`src/rtl/interrupt_sequencer.sv`:
```
// ============================================================================
// Module      : interrupt_sequencer
// Description : 6502 interrupt-entry microsequencer (RESET/NMI/IRQ/BRK):
//               two dummy reads, three stack pushes, two-byte vector fetch.
// Revision    : 1.0 - initial release
// ============================================================================
`timescale 1ns/1ps
`default_nettype none

module interrupt_sequencer (
    input  logic        clk_ph1,
    input  logic        rst,
    input  logic        start,
    input  logic        brk,
    input  logic        nmi_pending,
    input  logic        rdy,
    input  logic [15:0] pc,
    input  logic [7:0]  p,
    input  logic [7:0]  sp,
    input  logic [7:0]  data_in,
    output logic [15:0] addr,
    output logic [7:0]  data_out,
    output logic        rw,
    output logic        busy,
    output logic        sp_dec,
    output logic        set_i,
    output logic        pc_load,
    output logic [15:0] pc_new,
    output logic        int_clr,
    output logic        nmi_clr,
    output logic        done
);

    typedef enum logic [2:0] {
        S_IDLE     = 3'd0,
        S_DUMMY0   = 3'd1,
        S_DUMMY1   = 3'd2,
        S_PUSH_PCH = 3'd3,
        S_PUSH_PCL = 3'd4,
        S_PUSH_P   = 3'd5,
        S_VEC_LO   = 3'd6,
        S_VEC_HI   = 3'd7
    } state_t;

    typedef enum logic [1:0] {
        K_RESET = 2'd0,
        K_NMI   = 2'd1,
        K_IRQ   = 2'd2,
        K_BRK   = 2'd3
    } kind_t;

    localparam logic [15:0] c_VEC_NMI   = 16'hFFFA;
    localparam logic [15:0] c_VEC_RESET = 16'hFFFC;
    localparam logic [15:0] c_VEC_IRQ   = 16'hFFFE;
    localparam logic [7:0]  c_STACK_PG  = 8'h01;

    state_t      state_q, state_d;
    kind_t       kind_q, kind_d;
    logic [15:0] pc_l_q, pc_l_d;
    logic [7:0]  p_l_q, p_l_d;
    logic [15:0] vec_q, vec_d;
    logic [7:0]  vec_lo_q, vec_lo_d;

    logic        w_take_nmi;
    logic        w_is_reset;
    logic [7:0]  w_status_push;

    // A pending NMI hijacks IRQ/BRK up to the moment the vector is chosen.
    assign w_take_nmi    = (kind_q == K_NMI) ||
                           (((kind_q == K_IRQ) || (kind_q == K_BRK)) && nmi_pending);
    assign w_is_reset    = (kind_q == K_RESET);
    assign w_status_push = ((p_l_q | 8'h20) & 8'hEF) |
                           {3'b000, (kind_q == K_BRK), 4'b0000};
    assign pc_new        = {data_in, vec_lo_q};

    always_ff @(posedge clk_ph1 or negedge rst) begin
        if (!rst) begin
            state_q  <= S_DUMMY0;
            kind_q   <= K_RESET;
            pc_l_q   <= 16'h0000;
            p_l_q    <= 8'h00;
            vec_q    <= 16'h0000;
            vec_lo_q <= 8'h00;
        end else begin
            state_q  <= state_d;
            kind_q   <= kind_d;
            pc_l_q   <= pc_l_d;
            p_l_q    <= p_l_d;
            vec_q    <= vec_d;
            vec_lo_q <= vec_lo_d;
        end
    end

    always_comb begin
        state_d  = state_q;
        kind_d   = kind_q;
        pc_l_d   = pc_l_q;
        p_l_d    = p_l_q;
        vec_d    = vec_q;
        vec_lo_d = vec_lo_q;

        addr     = 16'h0000;
        data_out = 8'h00;
        rw       = 1'b1;
        busy     = 1'b1;
        sp_dec   = 1'b0;
        set_i    = 1'b0;
        pc_load  = 1'b0;
        int_clr  = 1'b0;
        nmi_clr  = 1'b0;
        done     = 1'b0;

        case (state_q)
            S_IDLE: begin
                busy = 1'b0;
                if (start) begin
                    pc_l_d  = pc;
                    p_l_d   = p;
                    if (brk) begin
                        kind_d = K_BRK;
                    end else if (nmi_pending) begin
                        kind_d = K_NMI;
                    end else begin
                        kind_d = K_IRQ;
                    end
                    state_d = S_DUMMY0;
                end
            end

            S_DUMMY0: begin
                addr = pc_l_q;
                if (rdy) begin
                    state_d = S_DUMMY1;
                end
            end

            S_DUMMY1: begin
                addr = pc_l_q + 16'd1;
                if (rdy) begin
                    state_d = S_PUSH_PCH;
                end
            end

            // Push cycles never stall; RESET turns them into reads.
            S_PUSH_PCH: begin
                addr     = {c_STACK_PG, sp};
                sp_dec   = 1'b1;
                rw       = w_is_reset;
                data_out = pc_l_q[15:8];
                state_d  = S_PUSH_PCL;
            end

            S_PUSH_PCL: begin
                addr     = {c_STACK_PG, sp};
                sp_dec   = 1'b1;
                rw       = w_is_reset;
                data_out = pc_l_q[7:0];
                state_d  = S_PUSH_P;
            end

            S_PUSH_P: begin
                addr     = {c_STACK_PG, sp};
                sp_dec   = 1'b1;
                rw       = w_is_reset;
                data_out = w_status_push;
                nmi_clr  = w_take_nmi;
                if (w_is_reset) begin
                    vec_d = c_VEC_RESET;
                end else if (w_take_nmi) begin
                    vec_d = c_VEC_NMI;
                end else begin
                    vec_d = c_VEC_IRQ;
                end
                state_d = S_VEC_LO;
            end

            S_VEC_LO: begin
                addr  = vec_q;
                set_i = rdy;
                if (rdy) begin
                    vec_lo_d = data_in;
                    state_d  = S_VEC_HI;
                end
            end

            S_VEC_HI: begin
                addr    = vec_q + 16'd1;
                pc_load = rdy;
                int_clr = rdy;
                done    = rdy;
                if (rdy) begin
                    state_d = S_IDLE;
                end
            end

            default: begin
                busy    = 1'b0;
                state_d = S_IDLE;
            end
        endcase
    end

endmodule

`default_nettype wire

```
`config.mk`:
```
export PLATFORM = asap7
export DESIGN_NAME = interrupt_sequencer
export DESIGN_NICKNAME = d
export VERILOG_FILES = /design/src/rtl/interrupt_sequencer.sv
export SDC_FILE = /design/constraint.sdc
export NUM_CORES = 1
export LEC_CHECK = 0
export BUFFER_PORTS_ARGS = -buffer_cell BUFx2_ASAP7_75t_R
export CAP_MARGIN = 20
export CORE_MARGIN = 1
export CORE_UTILIZATION = 34
export CORNER = WC
export CTS_CLUSTER_SIZE = 8
export DETAILED_ROUTE_END_ITERATION = 10
export PLACE_DENSITY = 0.66
export SLEW_MARGIN = 5
export SYNTH_ARGS = -nofsm -noshare
export SYNTH_HDL_FRONTEND = slang
export SYNTH_SLANG_ARGS = --single-unit
```
`constraint.sdc`:
```
# times in ps, capacitances in fF
create_clock -name clk_ph1 -period 1120 [get_ports clk_ph1]
set_input_delay 56 -clock clk_ph1 [delete_from_list [all_inputs] [get_ports clk_ph1]]
set_output_delay 56 -clock clk_ph1 [all_outputs]
set_load 1 [all_outputs]
```
Word level (Yosys, flattened, before mapping):

Index checks and enable logic that the tools add are counted.

* $add $sub $neg: 2
* eq/ne operators: 15
* multiplexer cells: 18
* bitwise gates (word level): 1
* reductions and logical operators: 9

Operator list (count)
* $pmux W16 S5: 1
* $add A16 B1 Y16 const B: 2
* $pmux W3 S8: 1
* $pmux W8 S3: 1
* $mux W3: 7
* $eq A3 B3 Y1 const B: 4
* $ne A2 B2 Y1 const B: 5
* $or A8 B5 Y8: 1
* $eq A3 B2 Y1 const B: 2
* $mux W1: 6
* $reduce_and A5 Y1: 1
* $eq A2 B2 Y1 const B: 2
* $mux W2: 2
* $reduce_and A2 Y1: 2
* $eq A3 B1 Y1 const B: 1
* $logic_not A3 Y1: 1
* $reduce_or A3 Y1: 1
* $eq A2 B1 Y1 const B: 1
* $logic_not A2 Y1: 1
* $logic_or A1 B1 Y1: 2
* $logic_and A1 B1 Y1: 1

* register bits: 53
* input port bits: 46
* output and inout bits: 48
* logic and storage cells: 51

Logic depth before layout (Yosys ltp):

Gate-level depths: netlist of the first run.

* depth in word-level cells: 6
* gate-level depth with buffers: 8
* gate-level depth less buffers: 6

Least setup slack after synthesis of the first run:

OpenSTA, ideal clock, no wires.

* kind: register to output
* start point: register state_q[2]
* end point: output port addr[11]
* arrival time: 420.6 ps
* data required time: 1064.0 ps
* setup slack: 643.4 ps
* cell stages (with the launch flop): 8
* cells stage by stage: DFFASRHQNx1 -> INVx1 -> BUFx3 -> OR3x1 -> OR3x1 -> AOI211x1 -> XNOR2x2 -> AO221x1

* cells in the longest elaborated chain, start to end: 3

RTL lines
* from (decl): RTL line 57 `state_t state_q, state_d;`
* from (signal assigned): RTL line 85 `state_q <= state_d;`
* $eq A3 B3 Y1 / $eq A3 B2 Y1 (equally long branches): RTL line 113 `case (state_q)`
* $reduce_or A3 Y1 (no line)
* $pmux W16 S5 *: RTL line 113
* to (decl): RTL line 21 `output logic [15:0] addr,`

Every way passes the cells marked *; elsewhere a longest branch is shown, timed or not.

Worst setup path after layout of the first run:

* start point: register state_q[2]
* end point: output port addr[10]

The elaborated chain is that of the path after synthesis.

==> summary.md, run 1 <==
| Metric | Value |
|---|---|
| Slew @ Worst Pin | `226.4 ps` |
| Leakage | `0.5053 uW` |
| Status | `completed` |
| Antenna viol nets, final | `0` |
| Crit path cell chain | `INVx1 -> OR5x1 -> AND2x2 -> OR3x1 -> XOR2x2 -> AO221x1 -> BUFx2` |
| Die H | `13.07 microns` |
| Setup TNS Final | `0 ps` |
| Sequential Power Share | `30.4%` |
| Post-Place Cell Area | `49.66 sq um` |
| Critical path's largest stage delay | `183 ps` |
| Logic gate share of total power | `61.7%` |
| Core footprint | `119.0 sq um` |
| Root buffer cell | `BUFx4` |
| P per Cell Area | `4817 nW/um^2` |
| CP Buf/Inv Count | `2` |
| Crit. path cell count | `7` |
| Core Rows | `40` |
| Hold Path Class | `in -> reg` |
| Longest Clk Path Bufs | `2` |
| Share of layout cells above drive strength 1 | `40.53%` |
| WL final | `995 microns` |
| GRT Total Usage | `7.095%` |
| Worst slew margin | `29.26%` |
| Kind of critical path | `reg -> out` |
| GP Congestion | `0.5615` |
| Clock share of power | `7.9%` |
| I/O Buffers | `91` |
| Crit Path Max Fanout | `15` |
| Fillcell total | `627` |
| Slew Limit Fails | `0` |
| Final period util | `69.50%` |
| Peak supply drop | `2.018 mV` |
| Sw frac | `40.68%` |
| NetSw | `101.8 uW` |
| Via count | `3491` |
| Wl on M2 | `398 microns` |
| Fmax | `1285 MHz` |
| Post-CTS Setup Repair Bufs | `0` |
| TritonRoute pass-1 iters | `4` |
| PostCTS Resize Cnt | `0` |
| Yosys cell types | `32` |
| Setup crit start | `state_q[2]$_DFFE_PN0P_` |
| Synthesized instance count | `325` |
| H-tree levels | `2` |
| # diodes | `0` |
| First-pass GRT wire length | `1540 microns` |
| M4 WL | `99 microns` |
| Initial detailed-routing violation count | `125` |
| Final instance area | `51.95 sq um` |
| Width of the die | `13.07 microns` |
| Internal Pwr Total | `148.0 uW` |
| Area of the die | `170.8 sq um` |
| Max-cap violations | `0` |
| End point of the critical path | `addr[10]` |
| I/O Pins | `94` |
| Worst-Skew Late Latency | `80 ps` |
| TritonCTS buffer count | `5` |
| Final nets | `494` |
| Worst r2r src | `state_q[2]$_DFFE_PN0P_` |
| Sequential-to-total area share from yosys stat | `34.58%` |
| Ys Warns | `1` |
| Remaining global-route overflow | `0` |
| Most common cell after layout, fill and taps aside | `BUFx2` |
| Startpoint Class | `register` |
| Mapped Area | `41.66 sq um` |
| Min Clock Period, post-route | `778.3 ps` |
| Commonest cells after routing, fill and taps aside | `BUFx2, AO21x1, DFFASRHQNx1, TIEHIx1, INVx1` |
| Vias per cell | `6.599` |
| M3 WL | `449 microns` |
| Slowest CP cell | `DFFASRHQNx1` |
| CP delay by family, top | `simple AND/OR/NAND/NOR gates` |
| RSZ-0062 raised after global routing | `false` |
| DP Wirelength | `768.3 microns` |
| Reg-to-reg slack, setup | `495 ps` |
| DR WL/cell | `1.881 microns` |
| Post-Syn Area per Cell | `0.1282 sq um` |
| Clock-pin slew on the worst setup and hold paths | `34 ps` |
| Vias in the first global route | `3163` |
| Worst Skew | `4.353 ps` |
| CP endpoint kind | `output port` |
| CTS tree | `built` |
| Hold Violations, Final | `0` |
| DRC | `0` |
| Worst r2r path cells | `5` |
| Crit path DAT | `722 ps` |
| CP required | `1064 ps` |
| Endpoints failing setup | `0` |
| Reg-to-Reg End | `kind_q[1]$_DFFE_PN0P_` |
| Number of synthesized register bits | `38` |
| Largest net degree at the start of global routing | `32` |
| Area delta synth->final | `24.71%` |
| Initial Util | `35.01%` |
| Clock Sinks | `38` |
==> cells in the mapped netlist <==
cell type / n / area share (%)
NAND2x1: 10 / 2.1
BUFx2: 29 / 5.1
OA211x2: 5 / 1.4
AO222x2: 2 / 0.84
AND4x1: 1 / 0.25
OA21x2: 7 / 1.7
OA222x2: 1 / 0.42
AND2x2: 23 / 4.8
OAI21x1: 7 / 2.0
AND3x1: 13 / 2.7
OR5x1: 3 / 0.84
OR4x1: 2 / 0.49
AND5x1: 2 / 0.56
NAND2x2: 2 / 0.70
AOI21x1: 4 / 1.1
NOR2x1: 22 / 4.6
AO21x1: 56 / 12
AO31x2: 1 / 0.56
INVx1: 30 / 3.2
XOR2x2: 8 / 3.1
XNOR2x2: 5 / 1.9
OA31x2: 2 / 1.1
INVx2: 1 / 0.14
AOI211x1: 2 / 0.84
TIEHIx1: 1 / 0.11
BUFx6f: 3 / 1.1
OR2x2: 4 / 0.84
AO221x1: 11 / 3.9
BUFx3: 2 / 0.42
OR3x1: 20 / 4.2
DFFASRHQNx1: 38 / 35
OAI22x1: 8 / 2.8
==> power by group through the flow <==
| stage | clock network [uW] | registers, uW | logic, uW |
|---|---|---|---|
| after floorplan | 0 | 67.2 | 127 |
| after CTS | 20.2 | 75.7 | 155 |
| final | 19.7 | 76.1 | 155 |
| after detailed placement | 0 | 76.5 | 154 |
| after global routing | 21.1 | 77.4 | 163 |
| after global placement | 0 | 76.5 | 153 |
==> layer usage <==
metal  GRT usage (%)  vias up
M4             2.238       53
M5             2.459        2
M3             12.88      248
M1                 -     1325
M6                 0        0
M2             17.37     1863
M7                 0        -
==> how the worst min path moves through the flow <==
stage          startpoint                      to  slack (ps)  cells after the start
2_1_floorplan         rst  state_q[0]$_DFFE_PN1P_          13                      0
3_3_place_gp          rst  pc_l_q[10]$_DFFE_PN0P_          71                      1
3_5_place_dp          rst  pc_l_q[10]$_DFFE_PN0P_          72                      1
4_1_cts             pc[7]   pc_l_q[7]$_DFFE_PN0P_         0.2                      2
5_1_grt            pc[12]  pc_l_q[12]$_DFFE_PN0P_         0.5                      2
6_report             p[2]    p_l_q[2]$_DFFE_PN0P_           3                      2
==> cells by family after synthesis <==
group                  share of synthesized area (%)
AND/OR/NAND/NOR                                22.16
other                                         0.1050
buffers and inverters                          9.835
XOR/XNOR                                       5.005
flip-flops                                     34.58
AO/OA/AOI/OAI                                  28.32
==> sequential cells by signal, summed over array words and instances (netlist names) <==
| signal | count |
|---|---|
| p_l_q | 6 |
| vec_lo_q | 8 |
| state_q | 3 |
| vec_q | 3 |
| kind_q | 2 |
| pc_l_q | 16 |
==> worst register-to-register path, stage by stage (launching register included) <==
cell and delay [ps]:
DFFASRHQNx1 183, AND3x1 117, AND2x2 131, INVx1 105, OR3x1 59, OA21x2 28
==> per-stage QoR <==
step	power, uW	hold slack, ps	setup WS [ps]	util [%]	cells
after floorplan	193.9	13.16	643.4	-	362
after global placement	229.6	71.02	440.6	41.74	501
after detailed placement	231.0	71.93	441.8	41.74	501
after CTS	250.8	0.2328	346.1	42.75	514
after global routing	261.8	0.4943	316.0	43.66	529
final	250.3	2.950	341.7	43.66	529
==> layout make-up <==
class	instances	area (sq um)	share of cell area (%)
Tap cell	80	2.333	4.491
Inverter	31	1.371	2.638
Clock buffer	6	0.6853	1.319
Tie cell	38	1.662	3.200
Sequential cell	38	14.41	27.73
Clock inverter	2	0.1458	0.2807
Timing Repair Buffer	113	8.238	15.86
Multi-Input combinational cell	221	23.11	44.49
==> repair_timing <==
| item | 4_1_cts | 5_1_grt |
|---|---|---|
| endpoints found under the setup margin | 0 | 0 |
| hold buffers | 5 | 15 |
| endpoints found under the hold margin | 14 | 15 |
(Power assumes the default switching activity.)
==> inputs of run 2 (changes only) <==
ABC_AREA = 1   (was unset)
clock period = 740 ps   (was 1120 ps; I/O delays follow)
==> run 2 against run 1 <==
Clock power up 31%. Die area grew 9.6%. Sequential share of layout area shrank 3.0 points. Sequential power is 39% higher. Critical path depth up 1. Wire length is 7.0% higher.
==> summary.md, run 2 <==
| Metric | Value |
|---|---|
| Status | `completed` |
| Clock share of power | `6.0%` |
| Asr flop ratio synth | `100.0%` |
| Mapped Area | `46.39 sq um` |
| Ranking of synthesized cells by area | `DFFASRHQNx1, NOR2x1, AO21x1, OAI21x1, NAND2x1` |
| Worst-Skew Late Latency | `80 ps` |
| Leakage | `0.5768 uW` |
| Post-synth top area share | `31.05%` |
| Post-Syn Area per Cell | `0.1234 sq um` |
| Sequential Power Share | `24.4%` |
| Crit path DAT | `656 ps` |
| Crit Path Max Fanout | `17` |
| DP Wirelength | `836.2 microns` |
| Worst slew margin | `30.83%` |
| I/O Buffers | `91` |
| Via count | `3657` |
| Wl on M2 | `427 microns` |
| Final core utilization | `44.23%` |
| M4 WL | `75 microns` |
| GRT Total Usage | `7.050%` |
| Kind of critical path | `reg -> out` |
| GP Congestion | `0.5712` |
| Min Clock Period, post-route | `692.5 ps` |
| CP required | `703 ps` |
| Vias per cell | `6.005` |
| Remaining global-route overflow | `0` |
| Logic gate share of total power | `69.6%` |
| M3 WL | `498 microns` |
| Commonest cells in the netlist | `NOR2x1, INVx1, AO21x1` |
| Largest area contributor in the netlist | `DFFASRHQNx1` |
| H-tree levels | `2` |
| Root buffer cell | `BUFx4` |
| Max reg flops | `16` |
| Number of synthesized register bits | `38` |
| Clock-pin slew on the worst setup and hold paths | `34 ps` |
| DR WL/cell | `1.749 microns` |
| Primary FF master, synth | `DFFASRHQNx1` |
| TritonCTS buffer count | `5` |
| Most common cell after layout, fill and taps aside | `BUFx2` |
| Clock Sinks | `38` |
| Share of layout cells above drive strength 1 | `37.14%` |
| Yosys cell types | `32` |
| Largest net degree at the start of global routing | `45` |
| NetSw | `198.8 uW` |
| Sequential-to-total area share from yosys stat | `31.05%` |
| Peak supply drop | `1.796 mV` |
| First-pass GRT wire length | `1737 microns` |
| Commonest cells after routing, fill and taps aside | `BUFx2, NOR2x1, INVx1` |
| I/O Pins | `94` |
| Most flops, register | `pc_l_q` |
| Slew Limit Fails | `0` |
| Longest Clk Path Bufs | `2` |
| Initial Util | `35.24%` |
| Setup crit start | `state_q[2]$_DFFE_PN0P_` |
| Synthesized instance count | `376` |
| Area delta synth->final | `25.52%` |
| CTS tree | `built` |
| Most numerous cell in the Yosys netlist | `NOR2x1` |
| Vias in the first global route | `3526` |
| Internal Pwr Total | `234.4 uW` |
| Antenna viol nets, final | `0` |
| Endpoints failing setup | `0` |
| RSZ-0062 raised after global routing | `false` |
| Final period util | `93.58%` |
| Width of the die | `13.68 microns` |
| P per Cell Area | `7449 nW/um^2` |
| Biggest regs | `pc_l_q: 16 flops, vec_lo_q: 8 flops, p_l_q: 6 flops` |
| Worst Skew | `6.130 ps` |
| Core footprint | `131.7 sq um` |
| DRC | `0` |
| Max-cap violations | `0` |
| Hold Path Class | `in -> async` |
| Die H | `13.68 microns` |
| Slew @ Worst Pin | `221.3 ps` |
| Ys Warns | `1` |
| Core Rows | `42` |
| Worst r2r src | `state_q[2]$_DFFE_PN0P_` |
| WL final | `1065 microns` |
| # diodes | `0` |
| Setup TNS Final | `0 ps` |
| Sw frac | `45.82%` |
| Fmax | `1444 MHz` |
| Startpoint Class | `register` |
| Fillcell total | `707` |
| Hold Violations, Final | `0` |
| Initial detailed-routing violation count | `103` |
| Area of the die | `187.2 sq um` |
| CP endpoint kind | `output port` |
| Final nets | `571` |
| TritonRoute pass-1 iters | `4` |
-- run 2: changes by cell type after synthesis, sizes merged, moves of 11 or more --
| cell | delta |
|---|---|
| AND2 | -11 |
| INV | +24 |
| NAND2 | +24 |
| NAND3 | +14 |
| NOR2 | +34 |
| OAI21 | +20 |
| OR3 | -17 |
-- run 2: worst max-delay path, stage by stage, from the launching register on --
cell         delay (ps)
DFFASRHQNx1         109
BUFx2               108
AND3x1               99
AOI21x1              35
INVx1                86
NAND2x1              28
OA211x2              63
OAI21x1              14
BUFx2                31
-- run 2: final timing paths --
| kind | cells past startpoint | slack (ps) | endpoint |
|---|---|---|---|
| max in group asynchronous | 3 | 596 | pc_l_q[2]$_DFFE_PN0P_ |
| min in group clk_ph1 | 3 | 11 | vec_lo_q[6]$_DFFE_PN0P_ |
| setup reg to reg | 7 | 140 | pc_l_q[9]$_DFFE_PN0P_ |
| setup / recovery | 8 | 47 | addr[7] |
| hold reg to reg | 1 | 86 | vec_q[2]$_DFFE_PN0P_ |
| hold / removal | 2 | 3 | pc_l_q[11]$_DFFE_PN0P_ |
-- run 2: cell families after synthesis --
kind of cell | synth area share, %
buffers and inverters | 12.01
XOR/XNOR | 0.6914
AO/OA/AOI/OAI | 26.46
AND/OR/NAND/NOR | 29.70
flip-flops | 31.05
other | 0.09428
-- run 2: layout make-up --
type	instances	area [sq um]	share of cell area, %
clock buffer	7	0.6561	1.127
sequential	38	14.41	24.74
timing repair buffer	135	10.00	17.18
tie	38	1.662	2.854
multi-input combinational	252	26.38	45.29
tap	84	2.449	4.206
inverter	55	2.683	4.607
-- run 2: power groups by stage --
stage / clock (uW) / combinational (uW) / sequential [uW]
finish: 25.9 / 302 / 106
global route: 27.9 / 320 / 108
CTS: 26.4 / 294 / 110
detailed placement: 0 / 291 / 111
global placement: 0 / 289 / 110
floorplan: 0 / 245 / 102
-- run 2: metrics by stage --
| stage | hold slack (ps) | total power [uW] | std cells | instance area, sq um | setup slack [ps] |
|---|---|---|---|---|---|
| detailed placement | 73.56 | 401.7 | 564 | 54.66 | 108.6 |
| floorplan | -5.842 | 347.7 | 413 | 48.01 | 289.2 |
| global placement | 73.19 | 399.8 | 564 | 54.66 | 107.8 |
| finish | 3.368 | 433.8 | 609 | 58.23 | 47.47 |
| CTS | 3.690 | 430.2 | 603 | 57.65 | 15.01 |
| global route | 5.772 | 455.3 | 609 | 58.23 | 16.88 |
-- run 2: what timing repair did --
action                                  4_1_cts  5_1_grt
hold buffers                                 32        0
endpoints found under the setup margin        0        8
hold endpoints to repair                     53        0
setup buffers                                 0        6
gates resized for setup                       0        0
-- run 2: metal layers --
layer / up-vias / GRT usage (%) / part of all wire, %
M1: 1467 / - / -
M2: 1915 / 16.46 / 40
M3: 208 / 13.54 / 47
M4: 67 / 1.373 / 7.0
M5: 0 / 3.123 / 5.9
M6: 0 / 0 / 0
M7: - / 0 / 0
==> inputs of run 3 (changes only) <==
GPL_TIMING_DRIVEN = 0   (was unset)
==> run 3 against run 2 <==
Register-to-register slack better by 150 ps. Final cell count up 2.6%. Via count up 4.5%. Flip-flop and latch count unchanged. Clock power about the same. Sequential power about the same. Critical path type unchanged. Largest cell class unchanged.
==> summary.md, run 3 (same netlist as run 2, synthesis figures left out) <==
| Metric | Value |
|---|---|
| Worst-Skew Late Latency | `78 ps` |
| Peak supply drop | `1.535 mV` |
| Setup TNS Final | `0 ps` |
| Final core utilization | `45.53%` |
| Width of the die | `13.68 microns` |
| Initial detailed-routing violation count | `43` |
| DP Wirelength | `892.2 microns` |
| DRC | `0` |
| WL final | `1093 microns` |
| P per Cell Area | `7384 nW/um^2` |
| M4 WL | `80 microns` |
| M3 WL | `504 microns` |
| Core footprint | `131.7 sq um` |
| CTS tree | `built` |
| TritonRoute pass-1 iters | `4` |
| Longest Clk Path Bufs | `2` |
| Final non-filler cell total | `625` |
| Remaining global-route overflow | `0` |
| Biggest regs | `pc_l_q: 16 flops, vec_lo_q: 8 flops, p_l_q: 6 flops` |
| Slew @ Worst Pin | `265.2 ps` |
| Clock-pin slew on the worst setup and hold paths | `33 ps` |
| Worst r2r path cells | `8` |
| Kind of critical path | `reg -> out` |
| Fmax | `1665 MHz` |
| Endpoints failing setup | `0` |
| First-pass GRT wire length | `1768 microns` |
| Via count | `3823` |
| Clock Sinks | `38` |
| Placement Setup Slack | `231.8 ps` |
| CP endpoint kind | `output port` |
| Vias in the first global route | `3644` |
| Most common cell after layout, fill and taps aside | `BUFx2` |
| Wl on M2 | `436 microns` |
| Startpoint Class | `register` |
| RSZ-0062 raised after global routing | `false` |
| Slew Limit Fails | `0` |
| Worst r2r src | `state_q[0]$_DFFE_PN1P_` |
| Final nets | `587` |
| Core Rows | `42` |
| Reg-to-reg slack, setup | `288 ps` |
| Min Clock Period, post-route | `600.6 ps` |
| Most flops, register | `pc_l_q` |
| Reg-to-Reg End | `state_q[2]$_DFFE_PN0P_` |
| Largest net degree at the start of global routing | `39` |
| GP Congestion | `0.5760` |
| I/O Buffers | `91` |
| Leakage | `0.6210 uW` |
| Fillcell total | `715` |
| Initial Util | `35.24%` |
| Share of layout cells above drive strength 1 | `39.00%` |
| DR WL/cell | `1.749 microns` |
| Final period util | `81.16%` |
| Final instance area | `59.94 sq um` |
| CP required | `703 ps` |
| Hold Violations, Final | `0` |
| Area delta synth->final | `29.19%` |
| Status | `completed` |
| I/O Pins | `94` |
| TritonCTS buffer count | `5` |
| Max reg flops | `16` |
| GRT Total Usage | `7.223%` |
| Max-cap violations | `0` |
| Root buffer cell | `BUFx4` |
| Crit Path Max Fanout | `10` |
| Worst slew margin | `17.12%` |
| Worst Skew | `3.993 ps` |
| H-tree levels | `2` |
| Crit path DAT | `564 ps` |
| Placed cells | `588` |
| Area of the die | `187.2 sq um` |
| Die H | `13.68 microns` |
| Commonest cells after routing, fill and taps aside | `BUFx2, NOR2x1, INVx1` |
| Setup ws final | `139.4 ps` |
| Post-Place Cell Area | `57.10 sq um` |
| Vias per cell | `6.117` |
| PostCTS Resize Cnt | `0` |
| # diodes | `0` |
| Antenna viol nets, final | `0` |
| Hold Path Class | `in -> async` |
## run 3: changes by cell type in the layout (fill, tap and decap cells not counted)
cell / before / now
BUFx2: 134 / 143
BUFx4f: 0 / 3
BUFx12f: 0 / 2
BUFx3: 1 / 3
## run 3: layout make-up
type	instances	area (sq um)	area share (%)
Multi-Input combinational cell	252	26.38	44.00
Sequential cell	38	14.41	24.03
Buffer	30	2.887	4.816
Tie cell	38	1.662	2.773
Timing Repair Buffer	121	8.821	14.72
Tap cell	84	2.449	4.087
Inverter	55	2.683	4.476
Clock buffer	7	0.6561	1.095
## run 3: repair_timing
action                    4_1_cts  5_1_grt
hold endpoints to repair       30        0
hold buffers                   30        0
setup buffers                   0        0
## run 3: routing by layer
metal | global-route usage, % | share of wire (%) | vias to the layer above
M1 | - | - | 1500
M2 | 16.83 | 40 | 2041
M3 | 13.37 | 46 | 208
M4 | 1.705 | 7.3 | 74
M5 | 3.600 | 6.6 | 0
M6 | 0 | 0 | 0
M7 | 0 | 0 | -
## run 3: worst max-delay path by stage
| stage | from | endpoint | cells past startpoint |
|---|---|---|---|
| 2_1_floorplan | state_q[0]$_DFFE_PN1P_ | addr[11] | 10 |
| 3_3_place_gp | state_q[0]$_DFFE_PN1P_ | addr[7] | 10 |
| 3_5_place_dp | state_q[0]$_DFFE_PN1P_ | addr[11] | 11 |
| 4_1_cts | state_q[0]$_DFFE_PN1P_ | addr[11] | 11 |
| 5_1_grt | state_q[0]$_DFFE_PN1P_ | addr[11] | 11 |
| 6_report | state_q[0]$_DFFE_PN1P_ | addr[6] | 10 |
## run 3: critical path, stage by stage (launching register included)
cell and delay (ps):
DFFASRHQNx1 107, BUFx12f 43, INVx11 15, AND3x1 79, AOI21x1 36, INVx1 28
BUFx3 51, NAND2x1 19, OA211x2 57, OAI21x1 14, BUFx2 31
## run 3: per-stage QoR
step	hold WS, ps	total power [uW]
floorplan	-5.842	347.7
global placement	73.25	415.6
detailed placement	73.54	417.7
CTS	8.380	446.2
global route	5.075	464.3
finish	4.670	442.6
## run 3: report_power, final
group	switching, uW	leakage (uW)	internal [uW]
logic	164	0.520	147
registers	22.4	0.0911	82.9
clock network	14.2	0.0101	11.6
total	201	0.621	241
